File: config.mk
export PLATFORM = ihp-sg13g2
export DESIGN_NAME = uart_irq_ctrl
export DESIGN_NICKNAME = d
export VERILOG_FILES = /design/src/rtl/uart_irq_ctrl.sv
export SDC_FILE = /design/constraint.sdc
export NUM_CORES = 1
export LEC_CHECK = 0
export BUFFER_PORTS_ARGS = -buffer_cell sg13g2_buf_2
export CAP_MARGIN = 25
export CORE_MARGIN = 20
export CORE_UTILIZATION = 56
export CTS_BUF_LIST = sg13g2_buf_4 sg13g2_buf_8
export CTS_CLUSTER_DIAMETER = 30
export DETAILED_ROUTE_END_ITERATION = 10
export PLACE_DENSITY = 0.95
export SYNTH_ARGS = -nofsm -noshare
export SYNTH_HDL_FRONTEND = slang
export SYNTH_SLANG_ARGS = --single-unit
File: constraint.sdc
create_clock -name clk -period 3.6 [get_ports clk]
set_input_delay 1.08 -clock clk [delete_from_list [all_inputs] [get_ports clk]]
set_output_delay 1.08 -clock clk [all_outputs]
set_load 0.02 [all_outputs]
File: src/rtl/uart_irq_ctrl.sv
// UART interrupt controller: sticky LSR/MSR event flags, THRE flag,
// RX character timeout and prioritised 16550-style ISR generation.
module uart_irq_ctrl (
    input  logic       clk,
    input  logic       rst,
    input  logic [3:0] ier_i,
    input  logic       fifo_en_i,
    input  logic [1:0] rx_trig_i,
    input  logic [4:0] rx_count_i,
    input  logic       rx_push_i,
    input  logic       rx_pop_i,
    input  logic       tx_empty_i,
    input  logic       thr_wr_i,
    input  logic [3:0] lsr_err_i,
    input  logic [3:0] msr_delta_i,
    input  logic       lsr_rd_i,
    input  logic       msr_rd_i,
    input  logic       isr_rd_i,
    input  logic       baud_tick_i,
    input  logic [3:0] char_bits_i,
    output logic [7:0] isr_o,
    output logic       irq_o,
    output logic [3:0] lsr_err_o,
    output logic [3:0] msr_delta_o
);

    localparam logic [3:0] IID_LSR  = 4'b0110;
    localparam logic [3:0] IID_RX   = 4'b0100;
    localparam logic [3:0] IID_TMO  = 4'b1100;
    localparam logic [3:0] IID_THRE = 4'b0010;
    localparam logic [3:0] IID_MSR  = 4'b0000;
    localparam logic [3:0] IID_NONE = 4'b0001;

    logic [3:0] lsr_next;
    logic [3:0] msr_next;
    logic       thre;
    logic       thre_next;
    logic       thre_set;
    logic [5:0] tmo_cnt;
    logic [5:0] tmo_next;
    logic [5:0] tmo_lim;
    logic       tx_empty_q;
    logic       ier1_q;
    logic [4:0] trig_lvl;
    logic       rx_lvl;
    logic       tmo_hit;
    logic [3:0] iid;
    logic [7:0] isr_next;

    // Sticky flags: a same-cycle set survives the clearing read.
    always_comb begin
        lsr_next = lsr_rd_i ? lsr_err_i : (lsr_err_o | lsr_err_i);
        msr_next = msr_rd_i ? msr_delta_i : (msr_delta_o | msr_delta_i);
    end

    // THRE flag: set on TX-empty or enable rising edge, CPU write wins.
    always_comb begin
        thre_set  = (tx_empty_i & ~tx_empty_q)
                  | (ier_i[1] & ~ier1_q & tx_empty_i);
        thre_next = thre;
        if (isr_rd_i && isr_o[3:0] == IID_THRE)
            thre_next = 1'b0;
        if (thre_set)
            thre_next = 1'b1;
        if (thr_wr_i)
            thre_next = 1'b0;
    end

    // Character timeout counter, saturating at four character times.
    always_comb begin
        tmo_lim  = {char_bits_i, 2'b00};
        tmo_next = tmo_cnt;
        if (rx_push_i || rx_pop_i || rx_count_i == 5'd0)
            tmo_next = 6'd0;
        else if (baud_tick_i && tmo_cnt < tmo_lim)
            tmo_next = tmo_cnt + 6'd1;
    end

    // RX trigger threshold decode.
    always_comb begin
        trig_lvl = 5'd1;
        unique case (rx_trig_i)
            2'b00: trig_lvl = 5'd1;
            2'b01: trig_lvl = 5'd4;
            2'b10: trig_lvl = 5'd8;
            2'b11: trig_lvl = 5'd14;
        endcase
    end

    // Priority encode pending sources from next-state flags.
    always_comb begin
        rx_lvl  = ier_i[0] & (fifo_en_i ? (rx_count_i >= trig_lvl)
                                        : (rx_count_i != 5'd0));
        tmo_hit = fifo_en_i & ier_i[0] & (rx_count_i != 5'd0)
                & (tmo_next == tmo_lim);
        iid = IID_NONE;
        if (ier_i[2] && lsr_next != 4'd0)
            iid = IID_LSR;
        else if (tmo_hit)
            iid = IID_TMO;
        else if (rx_lvl)
            iid = IID_RX;
        else if (ier_i[1] && thre_next)
            iid = IID_THRE;
        else if (ier_i[3] && msr_next != 4'd0)
            iid = IID_MSR;
        isr_next = {{2{fifo_en_i}}, 2'b00, iid};
    end

    // State and registered interrupt outputs.
    always_ff @(posedge clk or negedge rst) begin
        if (!rst) begin
            isr_o       <= 8'h01;
            irq_o       <= 1'b0;
            lsr_err_o   <= 4'd0;
            msr_delta_o <= 4'd0;
            thre        <= 1'b0;
            tmo_cnt     <= 6'd0;
            tx_empty_q  <= 1'b0;
            ier1_q      <= 1'b0;
        end else begin
            isr_o       <= isr_next;
            irq_o       <= ~isr_next[0];
            lsr_err_o   <= lsr_next;
            msr_delta_o <= msr_next;
            thre        <= thre_next;
            tmo_cnt     <= tmo_next;
            tx_empty_q  <= tx_empty_i;
            ier1_q      <= ier_i[1];
        end
    end

endmodule

==> results of run 1 <==
## power groups by stage
stage / Combinational [mW] / Clock (mW) / Sequential, mW
6_report: 0.0605 / 0.105 / 0.352
5_1_grt: 0.0666 / 0.115 / 0.353
4_1_cts: 0.0606 / 0.106 / 0.352
3_5_place_dp: 0.0601 / 0 / 0.356
3_3_place_gp: 0.0570 / 0 / 0.355
2_1_floorplan: 0.0256 / 0 / 0.360
## worst max-delay path: cells and delay by family
| family | cells | cell delay, ps |
|---|---|---|
| compound gates | 4 | 650 |
| simple gates | 2 | 420 |
| mux | 1 | 220 |
| buf+inv | 1 | 70 |
## cell usage after synthesis (all sizes together)
master | count | share of area, %
dfrbpq | 23 | 47
a221oi | 4 | 2.4
o21ai | 8 | 3.0
and4 | 1 | 0.60
xor2 | 4 | 2.4
nor2 | 15 | 4.5
xnor2 | 2 | 1.2
nand4 | 4 | 1.8
nand3 | 7 | 2.6
tielo | 1 | 0.30
or3 | 1 | 0.53
a22oi | 1 | 0.45
nand2b | 6 | 2.5
nor2b | 6 | 2.6
or4 | 4 | 2.4
inv | 12 | 2.7
nand2 | 12 | 3.6
and2 | 3 | 1.1
a21oi | 11 | 4.1
a21o | 13 | 6.8
or2 | 3 | 1.2
buf | 6 | 4.0
nor3 | 5 | 1.9
mux2 | 1 | 0.75
## flip-flops by register name, indices dropped and copies added (netlist names)
signal,cells
ier1_q,1
tmo_cnt,6
lsr_err_o,4
tx_empty_q,1
msr_delta_o,4
irq_o,1
thre,1
isr_o,5
## metal layers
layer / part of all wire (%) / track usage [%] / wire [um] / vias to the layer above
Metal1: - / - / - / 650
Metal2: 59 / 18.98 / 3014 / 511
Metal3: 38 / 9.256 / 1977 / 30
Metal4: 3.1 / 0.4435 / 159 / 2
Metal5: 0 / 0 / 0 / -
## how the worst max path moves through the flow
stage,start,to,slack [ps],depth (start not counted)
finish,rx_count_i[3],isr_o[1],1240,8
global route,rx_count_i[3],isr_o[1],1130,8
floorplan,rx_count_i[3],isr_o[1],1360,8
CTS,rx_count_i[3],isr_o[1],1250,8
global placement,rx_count_i[3],isr_o[1],1190,8
detailed placement,rx_count_i[3],isr_o[1],1080,8
## final cells by class
class                      count  area [um^2]
clock inverter                 1        5.443
sequential                    23         1127
multi-input combinational    111         1123
clock buffer                   5        72.58
tie                            2        14.52
inverter                      12        65.32
fill                         193         1069
timing repair buffer          53        471.7
## stage by stage
stage	power [mW]	utilization, %
floorplan	0.3859	-
detailed placement	0.4161	70.96
finish	0.5180	72.93
global placement	0.4123	70.96
global route	0.5343	72.93
CTS	0.5194	72.93
## kinds of logic (layout without fill, tap and decap cells)
family                    after synthesis  in the layout  synth area share [%]
and+or+nand+nor                        67             67                 25.28
AOI/OAI and AO/OA                      37             37                 16.80
DFF                                    23             23                 46.59
buffers and inverters                  18             71                 6.677
xor gates and xnor gates                6              6                 3.601
other                                   1              2                0.3001
muxes                                   1              1                0.7502
==> impl_metrics.env, run 1 <==
export IMPL_status="finished clean"
export IMPL_cts_max_level=2
export IMPL_cts_resized=0
export IMPL_whs_path_depth=1
export IMPL_fin_crit_ps=2359
export IMPL_sw_frac_of_total_pct=17.49
export IMPL_whs_ps=330.9
export IMPL_stdcell_area_um2=2879
export IMPL_rsz0062_at_grt="no"
export IMPL_finalNonFillerCells=207
export IMPL_pre_cts_ws_ps=1077
export IMPL_cts_tree="done"
export IMPL_mostFrequentLayoutCells="buf_2 (48), dfrbpq_1 (23), nor2_1 (15), inv_1 (13), a21o_1 (13)"
export IMPL_cpMostUsedCell="a21o_1"
export IMPL_die_area_um2=11180
export IMPL_ant_nets=0
export IMPL_drt_iter0_drc=64
export IMPL_skew_ps=2.522
export IMPL_num_vias=1193
export IMPL_crit_path_end_kind="register"
export IMPL_dpl_hpwl_mm=4.334
export IMPL_grt_pass1_vias=1212
export IMPL_rows=16
export IMPL_port_buffers=48
export IMPL_coreArea_um2=3948
export IMPL_min_to="lsr_err_o[2]"
export IMPL_p_comb_share_pct=11.7
export IMPL_clk_insertion_delay_late_ps=190
export IMPL_fp_dieH_um=105.7
export IMPL_placed_cells=201
export IMPL_start_util_pct=61.26
export IMPL_grt_pass1_wl_mm=8.157
export IMPL_max_freq_mhz=423.8
export IMPL_via_per_inst=5.763
export IMPL_r2r_cells=7
export IMPL_syn_area_um2=2419
export IMPL_seq_area_frac_synth_pct=46.59
export IMPL_fin_crit_sh_pct=65.54
export IMPL_cpPeakStageDelay_ps=260
export IMPL_pwr_share_seq_pct=68.0
export IMPL_r2r_setup_slack_ps=2020
export IMPL_setup_violations=0
export IMPL_maxCapViolCount=0
export IMPL_cts_path_max_buffers=2
export IMPL_powerDensity_nw_per_um2=179.9
export IMPL_cts_clk_slew_worst_paths_ps=40
export IMPL_drc=0
export IMPL_regToRegStartpoint="tmo_cnt[4]"
export IMPL_maxSlewHeadroom_pct=90.29
export IMPL_worstMarginPinSlew_ps=243.5
export IMPL_critPathLaunchType="input port"
export IMPL_gp_congestion=0.5020
export IMPL_fin_nets=242
export IMPL_path_cells="buf_2 > nor3_1 > a21o_1 > mux2_1 > a21o_1 > a21oi_1 > nand4_1 > a21o_1"
export IMPL_cts_setup_buffers=0
export IMPL_io_pin_count=51
export IMPL_intPower_mw=0.4273
export IMPL_cts_root_buf="buf_4"
export IMPL_synth_area_per_cell_um2=15.81
export IMPL_drive_gt1_share_pct=27.54
export IMPL_ys_types=29
export IMPL_yosysWarnings=1
export IMPL_drv_fanout=0
export IMPL_setup_slack_ps=1241
export IMPL_numClockSinks=23
export IMPL_cts_hold_buf=0
export IMPL_crit_fanout=8
export IMPL_drt_total_wl_mm=5.152
export IMPL_hold_violations=0
export IMPL_critPathKind="input port to register"
export IMPL_reg2reg_to="isr_o[1]"
export IMPL_drtPass1Iterations=4
export IMPL_clkPwrFrac_pct=20.3
export IMPL_cts_buffers_inserted=5
export IMPL_switching_power_mw=0.09058
export IMPL_place_area_um2=2801
export IMPL_irDropWorstVdd_mv=1.055
export IMPL_grt_max_degree=9
export IMPL_hp_start="lsr_err_o[2]"
export IMPL_synth_seq_cells=23
export IMPL_wl_per_cell_um=24.89
export IMPL_hp_class="register to register"
export IMPL_p_leak_nw=81.27
export IMPL_crit_path_top_delay_cell="a21o_1"
export IMPL_layout_commonest_cell="buf_2"
export IMPL_arrival_ps=2440
export IMPL_cp_required_ps=3680
export IMPL_die_w_um=105.7
export IMPL_gr_usage_all_layers_pct=6.828
export IMPL_fin_setup_tns_ps=0
export IMPL_num_antenna_cells=0
export IMPL_num_tap_cells=0
export IMPL_syn_to_final_growth_pct=19.05
export IMPL_maxSlewViolCount=0
export IMPL_synth_cells=153
export IMPL_antenna_found_initial=0
export IMPL_overflow=0
Note: power is estimated with default switching activity, not from simulation.
==> run 2, diff against run 1 <==
--- a/config.mk
+++ b/config.mk
@@ -8,11 +8,11 @@
 export BUFFER_PORTS_ARGS = -buffer_cell sg13g2_buf_2
 export CAP_MARGIN = 25
 export CORE_MARGIN = 20
-export CORE_UTILIZATION = 56
+export CORE_UTILIZATION = 52
 export CTS_BUF_LIST = sg13g2_buf_4 sg13g2_buf_8
 export CTS_CLUSTER_DIAMETER = 30
 export DETAILED_ROUTE_END_ITERATION = 10
-export PLACE_DENSITY = 0.95
+export PLACE_DENSITY = 0.89
 export SYNTH_ARGS = -nofsm -noshare
 export SYNTH_HDL_FRONTEND = slang
 export SYNTH_SLANG_ARGS = --single-unit
==> constraint.sdc (replaced) <==
create_clock -name clk -period 2.3 [get_ports clk]
set_input_delay 0.69 -clock clk [delete_from_list [all_inputs] [get_ports clk]]
set_output_delay 0.69 -clock clk [all_outputs]
set_load 0.02 [all_outputs]
==> run 2 against run 1 <==
  * Total power rose by 56%
  * Clock skew increased by 1.9 ps
  * Combinational power grew 56%
  * Sequential share of layout area is the same
  * Global-route usage decreased by 0.74 points
  * Count of clock-buffer cells in the layout did not move
==> impl_metrics.env, run 2 (same netlist as run 1, synthesis figures left out) <==
export IMPL_wl_metal2_mm=2.868
export IMPL_num_antenna_cells=0
export IMPL_num_tap_cells=0
export IMPL_coreArea_um2=4349
export IMPL_cpPeakStageDelay_ps=230
export IMPL_overflow=0
export IMPL_gr_usage_all_layers_pct=6.093
export IMPL_antenna_found_initial=0
export IMPL_crit_path_end_kind="register"
export IMPL_critPathLaunchType="input port"
export IMPL_cts_buffers_inserted=5
export IMPL_regToRegStartpoint="tmo_cnt[4]"
export IMPL_crit_fanout=7
export IMPL_largest_reg_flops=6
export IMPL_cp_required_ps=2380
export IMPL_maxSlewViolCount=0
export IMPL_r2r_cells=8
export IMPL_num_vias=1213
export IMPL_fin_nets=242
export IMPL_powerDensity_nw_per_um2=280.4
export IMPL_crit_path_top_delay_cell="a21o_1"
export IMPL_layout_commonest_cell="buf_2"
export IMPL_cts_hold_buf=0
export IMPL_fin_crit_ps=1870
export IMPL_grt_pass1_vias=1207
export IMPL_path_cells="buf_2 > nor3_1 > a21o_1 > mux2_1 > a21o_1 > a21oi_1 > nand4_1 > a21o_1"
export IMPL_critPathKind="input port to register"
export IMPL_die_w_um=108.2
export IMPL_wl_metal4_um=118
export IMPL_skew_ps=4.406
export IMPL_rsz0062_at_grt="no"
export IMPL_maxSlewHeadroom_pct=89.10
export IMPL_setup_violations=0
export IMPL_regMostFlops="tmo_cnt"
export IMPL_port_buffers=48
export IMPL_hp_class="register to register"
export IMPL_cts_tree="done"
export IMPL_arrival_ps=1950
export IMPL_rows=17
export IMPL_stdcell_area_um2=2879
export IMPL_worstMarginPinSlew_ps=273.4
export IMPL_status="finished clean"
export IMPL_reg2reg_to="isr_o[1]"
export IMPL_drt_total_wl_mm=5.027
export IMPL_min_to="thre"
export IMPL_via_per_inst=5.860
export IMPL_whs_path_depth=2
export IMPL_top_regs="tmo_cnt: 6 flops, isr_o: 5 flops"
export IMPL_syn_to_final_growth_pct=19.05
export IMPL_fill_cells=218
export IMPL_max_freq_mhz=534.8
export IMPL_clk_insertion_delay_late_ps=190
export IMPL_wl_per_cell_um=24.29
export IMPL_drtPass1Iterations=4
export IMPL_whs_ps=317.4
export IMPL_ant_nets=0
export IMPL_mostFrequentLayoutCells="buf_2 (48), dfrbpq_1 (23), nor2_1 (15), inv_1 (13), a21o_1 (13)"
export IMPL_dpl_hpwl_mm=4.340
export IMPL_numClockSinks=23
export IMPL_cts_root_buf="buf_4"
export IMPL_cts_setup_buffers=0
export IMPL_cts_clk_slew_worst_paths_ps=40
export IMPL_fin_setup_tns_ps=0
export IMPL_start_util_pct=55.61
export IMPL_place_area_um2=2801
export IMPL_hp_start="thre"
export IMPL_drive_gt1_share_pct=27.54
export IMPL_cts_max_level=2
export IMPL_fin_crit_sh_pct=81.30
export IMPL_drt_iter0_drc=49
export IMPL_io_pin_count=51
export IMPL_irDropWorstVdd_mv=4.184
export IMPL_cts_resized=0
export IMPL_die_area_um2=11710
export IMPL_r2r_setup_slack_ps=690
export IMPL_drv_fanout=0
export IMPL_p_leak_nw=108.6
export IMPL_grt_pass1_wl_mm=8.028
export IMPL_maxCapViolCount=0
export IMPL_grt_max_degree=9
export IMPL_drc=0
export IMPL_fp_dieH_um=108.2
export IMPL_cpMostUsedCell="a21o_1"
export IMPL_cts_path_max_buffers=2
export IMPL_gp_congestion=0.5948
export IMPL_wl_metal3_mm=2.040
export IMPL_hold_violations=0
==> run 2: layout make-up <==
class	instances	area [um^2]	area share, %
repair buffers	53	471.7	16.38
inverters	12	65.32	2.268
clock buffers	5	72.58	2.520
flip-flops and latches	23	1127	39.13
multi-input cells	111	1123	39.00
tie cells	2	14.52	0.5041
clock inverters	1	5.443	0.1890
==> run 2: worst max-delay path: cells and delay by family <==
kind                   cells  cell delay [ps]
and+or+nand+nor            2              400
buffers and inverters      1               70
AOI/OAI and AO/OA          4              600
muxes                      1              190
==> run 2: stage by stage <==
| step | instances | utilization (%) | power [mW] | worst slack (ps) |
|---|---|---|---|---|
| after floorplan | 154 | - | 0.6039 | 445.8 |
| after global placement | 201 | 64.41 | 0.6457 | 299.3 |
| after detailed placement | 201 | 64.41 | 0.6511 | 224.4 |
| after CTS | 207 | 66.21 | 0.8118 | 429.7 |
| after global routing | 207 | 66.21 | 0.8351 | 327.5 |
| final | 207 | 66.21 | 0.8075 | 430.0 |
==> run 2: worst max path at each step <==
stage,startpoint,to,slack [ps],depth (start not counted)
3_3_place_gp,rx_count_i[3],isr_o[1],300,8
4_1_cts,rx_count_i[3],isr_o[1],430,8
6_report,rx_count_i[3],isr_o[1],430,8
5_1_grt,char_bits_i[1],isr_o[1],330,8
2_1_floorplan,rx_count_i[3],isr_o[1],450,8
3_5_place_dp,rx_count_i[3],isr_o[1],220,8
==> run 2: report_power, final <==
| group | internal [mW] | switching (mW) |
|---|---|---|
| clock network | 0.0813 | 0.0804 |
| logic | 0.0428 | 0.0513 |
| registers | 0.545 | 0.00672 |
| total | 0.669 | 0.138 |
==> run 2: metal layers <==
layer / part of all wire (%) / GRT usage (%)
Metal5: 0 / 0
Metal4: 2.3 / 0.1214
Metal3: 41 / 8.608
Metal2: 57 / 16.75
==> run 3, diff against run 2 <==
--- a/config.mk
+++ b/config.mk
@@ -5,14 +5,15 @@
 export SDC_FILE = /design/constraint.sdc
 export NUM_CORES = 1
 export LEC_CHECK = 0
+export ABC_AREA = 1
 export BUFFER_PORTS_ARGS = -buffer_cell sg13g2_buf_2
 export CAP_MARGIN = 25
 export CORE_MARGIN = 20
-export CORE_UTILIZATION = 52
+export CORE_UTILIZATION = 46
 export CTS_BUF_LIST = sg13g2_buf_4 sg13g2_buf_8
 export CTS_CLUSTER_DIAMETER = 30
 export DETAILED_ROUTE_END_ITERATION = 10
-export PLACE_DENSITY = 0.89
+export PLACE_DENSITY = 0.86
 export SYNTH_ARGS = -nofsm -noshare
 export SYNTH_HDL_FRONTEND = slang
 export SYNTH_SLANG_ARGS = --single-unit
==> constraint.sdc (replaced) <==
create_clock -name clk -period 1.6 [get_ports clk]
set_input_delay 0.48 -clock clk [delete_from_list [all_inputs] [get_ports clk]]
set_output_delay 0.48 -clock clk [all_outputs]
set_load 0.02 [all_outputs]
==> run 3 against run 2 <==
  * The flow now finishes with violations (setup timing)
  * Clock skew increased by 1.7 ps
  * Sequential power increased by 43%
  * Combinational power grew 51%
  * Core utilization is 3.1 points higher
  * Area after synthesis is 12% lower
  * Count of clock-buffer cells in the layout unchanged
==> impl_metrics.env, run 3 <==
export IMPL_synth_largest_area_cell="dfrbpq_1"
export IMPL_start_util_pct=49.02
export IMPL_ys_flop_type="dfrbpq_1"
export IMPL_arrival_ps=1680
export IMPL_critPathKind="input port to register"
export IMPL_synth_cells=146
export IMPL_irDropWorstVdd_mv=2.281
export IMPL_rsz0062_at_grt="yes"
export IMPL_port_buffers=48
export IMPL_num_tap_cells=0
export IMPL_worstMarginPinSlew_ps=241.2
export IMPL_drt_iter0_drc=68
export IMPL_powerDensity_nw_per_um2=387.0
export IMPL_wl_metal2_mm=2.470
export IMPL_setup_slack_ps=-4.950
export IMPL_status="complete, but fails checks"
export IMPL_dpl_hpwl_mm=3.694
export IMPL_drc=0
export IMPL_post_route_util_pct=69.34
export IMPL_drtPass1Iterations=4
export IMPL_hp_class="register to register"
export IMPL_clk_insertion_delay_late_ps=190
export IMPL_crit_fanout=5
export IMPL_die_area_um2=11680
export IMPL_fin_crit_ps=1605
export IMPL_pre_cts_ws_ps=-217.9
export IMPL_cts_clk_slew_worst_paths_ps=50
export IMPL_wl_metal4_um=75
export IMPL_synth_top_cell_area_share_pct=52.85
export IMPL_fin_nets=263
export IMPL_p_leak_nw=102.6
export IMPL_syn_area_um2=2132
export IMPL_cts_buffers_inserted=5
export IMPL_mostFrequentLayoutCells="buf_2 (45), buf_1 (28), inv_1 (23), dfrbpq_1 (23), nand3_1 (17)"
export IMPL_crit_path_top_delay_cell="nand4_1"
export IMPL_overflow=0
export IMPL_syn_to_final_growth_pct=41.45
export IMPL_layout_commonest_cell="buf_2"
export IMPL_r2r_setup_slack_ps=50
export IMPL_grt_pass1_wl_mm=7.063
export IMPL_skew_ps=6.142
export IMPL_synth_area_per_cell_um2=14.60
export IMPL_drt_total_wl_mm=4.803
export IMPL_cts_root_buf="buf_4"
export IMPL_grt_max_degree=9
export IMPL_ys_types=20
export IMPL_synth_seq_cells=23
export IMPL_maxSlewHeadroom_pct=90.38
export IMPL_wl_metal3_mm=2.242
export IMPL_cts_max_level=2
export IMPL_path_cells="buf_16 > xor2_1 > nor2_1 > nand2_2 > nand4_1 > buf_2 > a21oi_2 > nand2_2 > nand2_2 > nand3_1 > nor2_2 > nand3_1 > buf_4 > nand3_1 > nand2_1"
export IMPL_startpoint="char_bits_i[2]"
export IMPL_coreArea_um2=4349
export IMPL_top_regs="tmo_cnt: 6 flops, isr_o: 5 flops"
export IMPL_largest_reg_flops=6
export IMPL_cts_tree="done"
export IMPL_gr_usage_all_layers_pct=5.465
export IMPL_drive_gt1_share_pct=35.53
export IMPL_gp_congestion=0.5841
export IMPL_numClockSinks=23
export IMPL_rows=17
export IMPL_seq_area_frac_synth_pct=52.85
export IMPL_grt_pass1_vias=1114
export IMPL_regMostFlops="tmo_cnt"
export IMPL_synth_common_cells="dfrbpq_1 (23), inv_1 (23), nand2_1 (20)"
export IMPL_setup_violations=1
export IMPL_crit_path_end_kind="register"
export IMPL_maxSlewViolCount=0
export IMPL_wl_per_cell_um=21.07
export IMPL_die_w_um=108.1
export IMPL_fin_crit_sh_pct=100.3
export IMPL_num_antenna_cells=0
export IMPL_max_freq_mhz=623.1
export IMPL_num_vias=1179
export IMPL_maxCapViolCount=0
export IMPL_io_pin_count=51
export IMPL_fp_dieH_um=108.1
export IMPL_via_per_inst=5.171
export IMPL_antenna_found_initial=0
export IMPL_cts_path_max_buffers=2
export IMPL_yosys_top_cells_area="dfrbpq_1 (53%), nand3_1 (7.2%), nand2_1 (6.8%)"
export IMPL_r2r_cells=14
export IMPL_hold_violations=0
export IMPL_cpPeakStageDelay_ps=160
export IMPL_violations="setup timing"
export IMPL_regToRegStartpoint="tmo_cnt[4]"
export IMPL_crit_path_end="isr_o[1]"
export IMPL_critPathLaunchType="input port"
export IMPL_yosysWarnings=1
export IMPL_drv_fanout=0
export IMPL_whs_ps=324.9
export IMPL_ant_nets=0
export IMPL_reg2reg_to="isr_o[1]"
export IMPL_cp_required_ps=1670
[run 3: power by group]
group / internal (mW) / switching (mW)
Sequential: 0.782 / 0.00702
Clock: 0.117 / 0.119
Combinational: 0.0700 / 0.0715
Total: 0.969 / 0.198
[run 3: how the worst min path moves through the flow]
stage,start,to,slack [ps],cells past startpoint
4_1_cts,thre,thre,320,2
5_1_grt,thre,thre,350,2
3_3_place_gp,thre,thre,300,2
3_5_place_dp,thre,thre,310,2
2_1_floorplan,thre,thre,280,2
6_report,thre,thre,320,2
[run 3: through the flow]
step	power, mW	area (um^2)	TNS [ps]	std cells
floorplan	0.8518	2139	0	147
global placement	0.9183	2736	-652.7	217
detailed placement	0.9215	2736	-910.7	217
CTS	1.161	2829	0	224
global route	1.207	3016	-457.2	228
finish	1.167	3016	-4.950	228
[run 3: layer usage]
layer	up-vias	part of all wire, %	track usage (%)
Metal1	643	-	-
Metal3	17	47	9.328
Metal4	2	1.6	0
Metal5	-	0.31	0
Metal2	517	51	12.98
[run 3: critical path, delay by kind of cell]
kind            cells  cell delay, ps
xor+xnor            1             110
compound gates      1              90
buf+inv             3             290
simple gates       10             700
[run 3: final cells by class]
type	count	area, um^2
multi-input combinational	91	861.8
tie	2	14.52
sequential	23	1127
clock buffer	5	72.58
timing repair buffer	78	763.9
fill	217	1334
clock inverter	1	5.443
inverter	28	170.6
[run 3: repair_timing]
item,in CTS,in global routing
setup buffers,1,6
gates resized for setup,0,21
cloned,0,0
setup endpoints to repair,1,5
hold buffers,0,0
pin swaps,0,16
[run 3: logic make-up (layout without fill, tap and decap cells)]
logic type	count (synthesis)	in the layout	share of synthesized area, %
buf+inv	31	112	8.936
other cells	1	2	0.3404
flops	23	23	52.85
xor+xnor	2	2	1.362
compound gates	18	18	7.660
simple gates	71	71	28.85
